### src/rtl/bridge_stream_arbiter.sv
// Round-robin packet arbiter feeding a single combine bridge.
// One grant is held per packet; an optional beat cap forces a last_o so the
// downstream combiner never sees an unbounded packet. No data storage: the
// granted requester's valid/data/last pass straight through.
module bridge_stream_arbiter #(
    parameter int N_REQ     = 4,
    parameter int DIN_W     = 8,
    parameter int DATA_W    = 8,
    parameter int MAX_BEATS = 16,
    parameter int ID_W      = $clog2(N_REQ)
) (
    input  logic                                     clk,
    input  logic                                     rst_n,
    input  logic [N_REQ-1:0]                         vld_i,
    input  logic [N_REQ-1:0][DIN_W-1:0][DATA_W-1:0]  din,
    input  logic [N_REQ-1:0]                         last_i,
    output logic [N_REQ-1:0]                         rdy_o,
    output logic                                     vld_o,
    output logic [DIN_W-1:0][DATA_W-1:0]             dout,
    output logic                                     last_o,
    input  logic                                     rdy_i,
    output logic [ID_W-1:0]                          src_id_o,
    output logic                                     trunc_o
);

    // Beat counter must hold 0..MAX_BEATS-1; keep at least one bit when the cap is off.
    localparam int CNT_W = (MAX_BEATS > 0) ? $clog2(MAX_BEATS + 1) : 1;
    localparam logic [CNT_W-1:0] CAP_VAL = CNT_W'((MAX_BEATS > 0) ? MAX_BEATS - 1 : 0);
    localparam int SUM_W = ID_W + 1;

    typedef enum logic {
        S_IDLE = 1'b0,
        S_BUSY = 1'b1
    } state_t;

    state_t                 r_state;
    logic [ID_W-1:0]        r_grant;
    logic [ID_W-1:0]        r_rr_ptr;
    logic [CNT_W-1:0]       r_beat_cnt;
    logic                   r_trunc;

    state_t                 w_state_next;
    logic [ID_W-1:0]        w_grant_next;
    logic [ID_W-1:0]        w_rr_next;
    logic [CNT_W-1:0]       w_cnt_next;
    logic                   w_trunc_next;

    logic                   w_busy;
    logic                   w_cap;
    logic                   w_any;
    logic [ID_W-1:0]        w_pick;
    logic [N_REQ-1:0][ID_W-1:0] w_cand;
    logic [N_REQ-1:0]       w_cand_vld;

    assign w_busy   = (r_state == S_BUSY);
    assign w_any    = |vld_i;
    assign src_id_o = r_grant;
    assign trunc_o  = r_trunc;

    // Candidate gi is the requester gi places after the round-robin pointer,
    // wrapped explicitly so non-power-of-two N_REQ works.
    for (genvar gi = 0; gi < N_REQ; gi++) begin : g_scan
        logic [SUM_W-1:0] w_sum;
        assign w_sum          = {1'b0, r_rr_ptr} + SUM_W'(gi);
        assign w_cand[gi]     = (w_sum >= SUM_W'(N_REQ)) ? ID_W'(w_sum - SUM_W'(N_REQ))
                                                         : w_sum[ID_W-1:0];
        assign w_cand_vld[gi] = vld_i[w_cand[gi]];
    end

    // Only the granted requester sees the bridge's ready, and only while busy.
    for (genvar gi = 0; gi < N_REQ; gi++) begin : g_rdy
        assign rdy_o[gi] = w_busy && (r_grant == ID_W'(gi)) && rdy_i;
    end

    // Pick the first valid candidate in round-robin order (lowest offset wins).
    always_comb begin
        w_pick = w_cand[0];
        for (int i = N_REQ - 1; i >= 0; i--) begin
            if (w_cand_vld[i]) begin
                w_pick = w_cand[i];
            end
        end
    end

    // Next-state logic and output mux for the IDLE/BUSY grant machine.
    always_comb begin
        w_state_next = r_state;
        w_grant_next = r_grant;
        w_rr_next    = r_rr_ptr;
        w_cnt_next   = r_beat_cnt;
        w_trunc_next = 1'b0;
        w_cap        = 1'b0;
        vld_o        = 1'b0;
        last_o       = 1'b0;
        dout         = din[r_grant];

        case (r_state)
            S_IDLE: begin
                if (w_any) begin
                    w_grant_next = w_pick;
                    w_cnt_next   = '0;
                    w_state_next = S_BUSY;
                end
            end
            S_BUSY: begin
                vld_o  = vld_i[r_grant];
                w_cap  = (MAX_BEATS != 0) && (r_beat_cnt == CAP_VAL);
                last_o = vld_o && (last_i[r_grant] || w_cap);
                if (vld_o && rdy_i) begin
                    if (last_o) begin
                        w_cnt_next   = '0;
                        w_rr_next    = (r_grant == ID_W'(N_REQ - 1)) ? '0
                                                                     : ID_W'(r_grant + 1'b1);
                        w_state_next = S_IDLE;
                        // A cut packet: the requester's remaining beats re-arbitrate later.
                        w_trunc_next = w_cap && !last_i[r_grant];
                    end else begin
                        w_cnt_next = r_beat_cnt + 1'b1;
                    end
                end
            end
            default: begin
                w_state_next = S_IDLE;
            end
        endcase
    end

    // State registers; reset aborts any grant in progress.
    always_ff @(posedge clk) begin
        if (!rst_n) begin
            r_state    <= S_IDLE;
            r_grant    <= '0;
            r_rr_ptr   <= '0;
            r_beat_cnt <= '0;
            r_trunc    <= 1'b0;
        end else begin
            r_state    <= w_state_next;
            r_grant    <= w_grant_next;
            r_rr_ptr   <= w_rr_next;
            r_beat_cnt <= w_cnt_next;
            r_trunc    <= w_trunc_next;
        end
    end

endmodule

### config.mk
export PLATFORM = ihp-sg13g2
export DESIGN_NAME = bridge_stream_arbiter
export DESIGN_NICKNAME = d
export VERILOG_FILES = /design/src/rtl/bridge_stream_arbiter.sv
export SDC_FILE = /design/constraint.sdc
export NUM_CORES = 1
export LEC_CHECK = 0
export ABC_CLOCK_PERIOD_IN_PS = 1300
export BUFFER_PORTS_ARGS = -buffer_cell sg13g2_buf_4
export CAP_MARGIN = 20
export CORE_MARGIN = 22
export CORE_UTILIZATION = 35
export CTS_CLUSTER_DIAMETER = 60
export CTS_CLUSTER_SIZE = 7
export DETAILED_ROUTE_END_ITERATION = 10
export HOLD_SLACK_MARGIN = 0.03
export PLACE_DENSITY_LB_ADDON = 0.15
export SKIP_LAST_GASP = 1
export SYNTH_ARGS = -nofsm -noshare
export SYNTH_HDL_FRONTEND = slang
export SYNTH_SLANG_ARGS = --single-unit
### constraint.sdc
create_clock -name clk -period 1.3 [get_ports clk]
set_clock_uncertainty 0.15 [all_clocks]
set_input_delay 0.13 -clock clk [delete_from_list [all_inputs] [get_ports clk]]
set_output_delay 0.13 -clock clk [all_outputs]
set_load 0.01 [all_outputs]
==> metrics.md, run 1 <==
| Metric | Value |
|---|---|
| Crit path kind | reg -> out |
| Pre-Repair DR Iteration Count | 4 |
| Complex-gate fraction of the synthesized area | under 10% |
| Worst setup SP type | register |
| Largest family of logic cells by synthesized area | multiplexers |
| CTS tree | done |
| Outcome | complete, but fails checks |
| MaxCap Viol Count | 0 |
| FF-to-FF path depth | 5 |
| Final Util | approximately 88% |
| Antenna diode count | 0 |
| CTS Buffer Depth | 2 |
| Slew @ Worst Pin | about 0.19 ns |
| Synth area leader | mux4_1 |
| First-pass GRT wire length | about 33000 µm |
| Worst-path cell chain | mux4_1 -> and2_1 -> nor2b_1 -> buf_4 |
| Initial antenna violation count | 0 |
| Worst skew pair latency | 0.17 ns |
| Max Used Layer | Metal4 |
| Post-Syn Area per Cell | roughly 24 µm² |
| Area of the multi-input gates | approximately 3100 µm² |
| CP max stage cell | mux4_1 |
| WP data required | 1.02 ns |
| DRC viols | 0 |
| Hold Vio Cnt, Final | 0 |
| Die H | 150 µm |
| Setup TNS | -0.0739 ns |
| Final setup fails | 8 |
| Total wire length | roughly 26000 µm |
| Nets | ~810 |
| Slew margin rel. | between 90 and 100% |
| Overall Global Routing Usage | 15.0% |
| Ratio of cells with drive above 1 in the final layout | about 70% |
| Hold Path Class | in -> reg |
| Slew Limit Fails | 0 |
| DP HPWL | ~24000 µm |
| Xor and xnor area share after synthesis | less than 1% |
| Register area share after synthesis | roughly 14% |
| Boundary Pins | between 300 and 400 |
| Metal3 wire len | 12300 µm |
| Largest net degree at the start of global routing | 9 |
| Commonest non-fill, non-tap cell in the layout | buf_4 |
| Pleak | 215 nW |
| Final ANT Viol Nets | 0 |
| H-tree depth | 1 |
| Ys Warns | 1 |
| Worst-path clk slew | ~0.050 ns |
| TritonCTS Buffers | 3 |
| Share of the synthesized area in the top cell type | between 60% and 70% |
| Failing checks | negative setup slack |
| Mapped Area | 3900 µm² |
| Pwr Density | 240 nW/µm² |
| Post-synthesis mux area share | between 60% and 70% |
| GR Overflow Total | 0 |
| CP Max Fanout | 6 |
| Metal4 wire length | 1210 µm |
| Post-synthesis cell count | ~170 |
| I/O Buffers | 339 |
| Min-Delay Endpoint | src_id_o[1]$_SDFFE_PN0P_ |
| Top post-synthesis cells by area | mux4_1 (65%), dfrbpq_1 (14%), a21oi_1 (2.8%), o21ai_1 (2.3%), buf_4 (1.5%) |
| Reg area | approximately 540 µm² |
| VDD IR max | about 3.3 mV |
| Well-tap cell count | 0 |
| Vias in the first global route | between 3000 and 4000 |
| Final period utilization | 103% |
| Via count | around 3300 |
| Routed wire per std cell | slightly below 50 µm |
| Metal2 Wirelength | 12500 µm |
| Most frequent cells in the layout | buf_4 (348), mux4_1 (66), a21oi_1 (12) |
| Crit-path max cell delay | approximately 0.28 ns |
| Seq cells post-synth | 11 |
| Area growth from synthesis to layout | 142% |
| CP arrival | approximately 1.1 ns |
| Final worst setup slack | -0.0328 ns |
| Worst R2R End | r_state$_SDFF_PN0_ |
| Fill count | 319 |
| Tmin final | between 1 and 1.5 ns |
| Chip width | between 100 and 150 µm |
| Routability congestion estimate | 0.742 |
| Cell variety after synth | 27 |
| CTS root buf | buf_4 |
| Die area | between 20000 and 25000 µm² |
| Vias per inst | 6.13 |
| Hold path depth | 4 |
| Simple-gate share of the synthesized area | approximately 7.8% |
| Row Count | 27 |
| Initial Util | roughly 36% |
| CTS Sinks | 11 |
| Reg-to-Reg Start | src_id_o[1]$_SDFFE_PN0P_ |
| Core Area | 10700 µm² |
| Final non-filler cell total | 540 |
| Max-fanout violation count | 0 |
| Drt first-iter violations | approximately 210 |
| Element type at the critical path end | output port |
| Total Power | around 2.3 mW |
| Unrepaired setup endpoints after global routing | true |
| Hold path start | vld_i[1] |
| Inst Count DP | 527 |
| Reg2reg setup slack | ~0.020 ns |
| Max Fclk | 0.750 GHz |
-- power by group --
group / total (mW) / internal [mW] / switching [mW]
sequential: 0.486 / 0.474 / 0.0113
combinational: 1.62 / 1.11 / 0.509
clock: 0.167 / 0.0873 / 0.0796
total: 2.27 / 1.67 / 0.600
-- metrics by stage --
stage	hold slack, ns	cell area, µm²	setup slack (ns)
after detailed placement	0.158	9050	-0.0440
after CTS	0.0856	9250	-0.0454
final	0.0911	9440	-0.0328
after global placement	0.154	9050	-0.00657
after floorplan	0.0671	3970	0.0844
after global routing	0.111	9440	-0.0747
-- logic make-up after synthesis --
kind of cell	Yosys count
mux	66
simple gates	31
compound gates	27
buf+inv	27
flops	11
xor+xnor	2
other cells	1
-- what timing repair did --
item                                    4_1_cts  5_1_grt
endpoints found under the setup margin       64       53
hold endpoints to repair                      6        0
pin swaps                                     0        2
hold buffers                                  1        0
setup buffers                                 1        9
gates resized for setup                      18       12
-- cell usage after synthesis --
cell type	instances
nor2_1	1
or3_1	4
inv_1	10
nand4_1	1
nand2b_1	2
a21oi_2	1
o21ai_1	10
and4_1	1
buf_1	7
nand2_1	5
or2_1	1
and3_1	2
nand3_1	4
or4_1	1
buf_2	5
dfrbpq_1	11
nor2b_1	2
and2_1	2
a21oi_1	12
a221oi_1	3
buf_8	1
xnor2_1	2
tiehi	1
mux4_1	66
a22oi_1	1
nor3_1	5
buf_4	4
-- area by class of cell --
class | instances | share of cell area (%)
repair buffers | 378 | 59.3
inverters | 10 | 0.576
flip-flops and latches | 11 | 5.74
clock buffers | 3 | 0.461
clock inverters | 1 | 0.0576
multi-input cells | 126 | 33.0
tie cells | 11 | 0.845
-- worst max-delay path by stage --
stage                                        start        to  slack, ns  cells past startpoint
final                     src_id_o[1]$_SDFFE_PN0P_    last_o      -0.03                      4
after global routing      src_id_o[1]$_SDFFE_PN0P_    last_o      -0.07                      4
after CTS                 src_id_o[0]$_SDFFE_PN0P_  dout[12]      -0.05                      4
after detailed placement  src_id_o[1]$_SDFFE_PN0P_  dout[36]      -0.04                      4
after global placement    src_id_o[1]$_SDFFE_PN0P_  dout[34]     -0.007                      4
after floorplan           src_id_o[1]$_SDFFE_PN0P_  dout[43]       0.08                      4
-- worst max-delay path: cells and delay by family, from the launching register on --
family                 cells  cell delay, ns
DFF                        1            0.23
muxes                      1            0.28
and+or+nand+nor            2            0.25
buffers and inverters      1            0.12
-- registers in the layout, summed over array words and instances, names as in the netlist --
register    flops
r_beat_cnt      5
r_rr_ptr        2
src_id_o        2
r_state         1
trunc_o         1
-- layer usage --
metal,up-vias,global-route usage [%]
Metal1,1541,-
Metal2,1598,37.3
Metal3,170,24.0
Metal4,0,0.189
Metal5,-,0
Note: power is estimated with default switching activity, not from simulation.
==> run 2, diff against run 1 <==
--- a/config.mk
+++ b/config.mk
@@ -8,7 +8,7 @@
 export ABC_CLOCK_PERIOD_IN_PS = 1300
 export BUFFER_PORTS_ARGS = -buffer_cell sg13g2_buf_4
 export CAP_MARGIN = 20
-export CORE_MARGIN = 22
+export CORE_MARGIN = 30
 export CORE_UTILIZATION = 35
 export CTS_CLUSTER_DIAMETER = 60
 export CTS_CLUSTER_SIZE = 7
==> constraint.sdc (replaced) <==
create_clock -name clk -period 1.3 [get_ports clk]
set_clock_uncertainty 0.15 [all_clocks]
set_input_delay 0.26 -clock clk [delete_from_list [all_inputs] [get_ports clk]]
set_output_delay 0.26 -clock clk [all_outputs]
set_load 0.01 [all_outputs]
==> run 2 against run 1 <==
  * The flow still finishes with violations (negative setup slack)
  * Non-clock buffer count grew 3
  * Die area increased by 23%
  * Count of clock-buffer cells in the layout did not move
  * Core utilization up 0.20 points
  * Worst setup slack got worse by 0.041 ns
  * Wire length rose by 12%
==> metrics.md, run 2 (synthesis results as in run 1) <==
| Metric | Value |
|---|---|
| Antenna diode count | 0 |
| Tmin final | ~1.4 ns |
| CTS Sinks | 11 |
| Largest net degree at the start of global routing | 9 |
| Boundary Pins | 340 |
| Crit path kind | reg -> out |
| Slew Limit Fails | 0 |
| Die H | ~170 µm |
| WP data required | ~0.89 ns |
| Worst-path clk slew | about 0.040 ns |
| Final period utilization | 106% |
| Overall Global Routing Usage | 13.8% |
| Worst-path cell chain | buf_8 -> buf_4 -> mux4_1 -> buf_4 |
| Sequential Power Share | 21.3% |
| DRC viols | 0 |
| Routed wire per std cell | about 54 µm |
| Via count | around 3300 |
| Sw power | approximately 620 µW |
| Pwr Density | ~240 nW/µm² |
| Worst setup startpoint | src_id_o[1]$_SDFFE_PN0P_ |
| Final ANT Viol Nets | 0 |
| Failing checks | negative setup slack |
| CTS Buffer Depth | 2 |
| Switching Share | about 27% |
| Drt first-iter violations | 244 |
| Setup slack after placement | -0.0168 ns |
| DP HPWL | around 27000 µm |
| Vias per inst | about 6.1 |
| Total Power | approximately 2.3 mW |
| Ratio of cells with drive above 1 in the final layout | 69.2% |
| Final setup fails | 65 |
| MaxCap Viol Count | 0 |
| Initial antenna violation count | 0 |
| Initial Util | a little over a third |
| Unrepaired setup endpoints after global routing | true |
| Pleak | approximately 210 nW |
| Area growth from synthesis to layout | 143% |
| Final non-filler cell total | around 540 |
| First-pass GRT wire length | between 30000 and 40000 µm |
| I/O Buffers | roughly 340 |
| Max Fclk | 0.728 GHz |
| CTS tree | done |
| Inst Count DP | between 500 and 600 |
| Slew margin rel. | a little over nine tenths |
| Max reg flops | 5 |
| Power share of the clock group | a little over 7% |
| Setup TNS | -2.99 ns |
| Hold path start | rst_n |
| Routability congestion estimate | about 0.74 |
| Hold Path Class | in -> reg |
| VDD IR max | 3.94 mV |
| Placed Area | a little over 9000 µm² |
| Commonest non-fill, non-tap cell in the layout | buf_4 |
| Core Area | roughly 11000 µm² |
| Nets | between 800 and 900 |
| CP max stage cell | dfrbpq_2 |
| Fill count | around 320 |
| GR Overflow Total | 0 |
| Crit-path max cell delay | approximately 0.23 ns |
| Final worst setup slack | -0.0738 ns |
| Chip width | between 150 and 200 µm |
| Well-tap cell count | 0 |
| Largest reg by FF count | r_beat_cnt |
| Most used cell, CP | buf_4 |
| Max-fanout violation count | 0 |
| Outcome | complete, but fails checks |
| Pre-Repair DR Iteration Count | 5 |
| TritonCTS Buffers | 3 |
| CTS root buf | buf_4 |
| Total wire length | between 20000 and 30000 µm |
| Worst setup SP type | register |
| # hold bufs at CTS | 0 |
| Element type at the critical path end | output port |
| CP arrival | 0.96 ns |
| H-tree depth | 1 |
| Row Count | 27 |
| Most frequent cells in the layout | buf_4 (346), mux4_1 (66), buf_8 (16) |
| P_int | roughly 1.7 mW |
| Worst skew pair latency | 0.17 ns |
| Die area | 27400 µm² |
| Slew @ Worst Pin | 0.159 ns |
| Design area | approximately 9500 µm² |
| Comb power frac | 71.5% |
| Reg-to-Reg Start | src_id_o[1]$_SDFFE_PN0P_ |
| Hold Vio Cnt, Final | 0 |
| CP Max Fanout | 8 |
| Vias in the first global route | 3296 |
==> run 2: critical path, delay by kind of cell, from the launching register on <==
family                 cells  cell delay (ns)
buffers and inverters      3             0.33
DFF                        1             0.23
muxes                      1             0.23
==> run 2: layer usage <==
metal	vias up	routed length, µm	part of all wire [%]	global-route usage, %
Metal1	1547	-	-	-
Metal2	1662	14100	49	33.7
Metal3	115	14000	48	22.2
Metal4	0	1020	3.5	0.488
Metal5	-	0	0	0
==> run 2: final timing paths <==
| kind | end | slack (ns) | cells after the start |
|---|---|---|---|
| min | r_state$_SDFF_PN0_ | 0.11 | 3 |
| min reg2reg | r_beat_cnt[3]$_SDFFE_PN0P_ | 0.19 | 2 |
| max reg2reg | r_rr_ptr[1]$_SDFFE_PN0P_ | -0.01 | 7 |
| max | dout[59] | -0.07 | 4 |
==> run 2: area by class of cell <==
| class | count | area, µm² | share of cell area, % |
|---|---|---|---|
| Clock buffer | 3 | 43.5 | 0.460 |
| Tie cell | 11 | 79.8 | 0.843 |
| Clock inverter | 1 | 5.44 | 0.0575 |
| Timing Repair Buffer | 381 | 5600 | 59.2 |
| Multi-Input combinational cell | 126 | 3140 | 33.2 |
| Inverter | 10 | 54.4 | 0.575 |
| Sequential cell | 11 | 543 | 5.73 |
==> run 2: timing repair <==
| item | 4_1_cts | 5_1_grt |
|---|---|---|
| endpoints found under the setup margin | 72 | 78 |
| setup buffers | 3 | 3 |
| pin swaps | 1 | 2 |
| resized for setup | 17 | 8 |
| hold endpoints to repair | 0 | 0 |
==> run 2: stage by stage <==
step	utilization (%)	hold WS, ns
finish	88.2	0.111
global route	88.2	0.119
CTS	87.3	0.103
detailed placement	85.8	0.177
global placement	85.8	0.155
floorplan	-	0.138
==> run 2: power by group through the flow <==
| stage | clock network, mW | registers (mW) | logic [mW] |
|---|---|---|---|
| after floorplan | 0 | 0.486 | 0.623 |
| after global placement | 0 | 0.489 | 1.53 |
| after detailed placement | 0 | 0.491 | 1.57 |
| after CTS | 0.165 | 0.487 | 1.60 |
| after global routing | 0.179 | 0.488 | 1.69 |
| final | 0.164 | 0.487 | 1.63 |
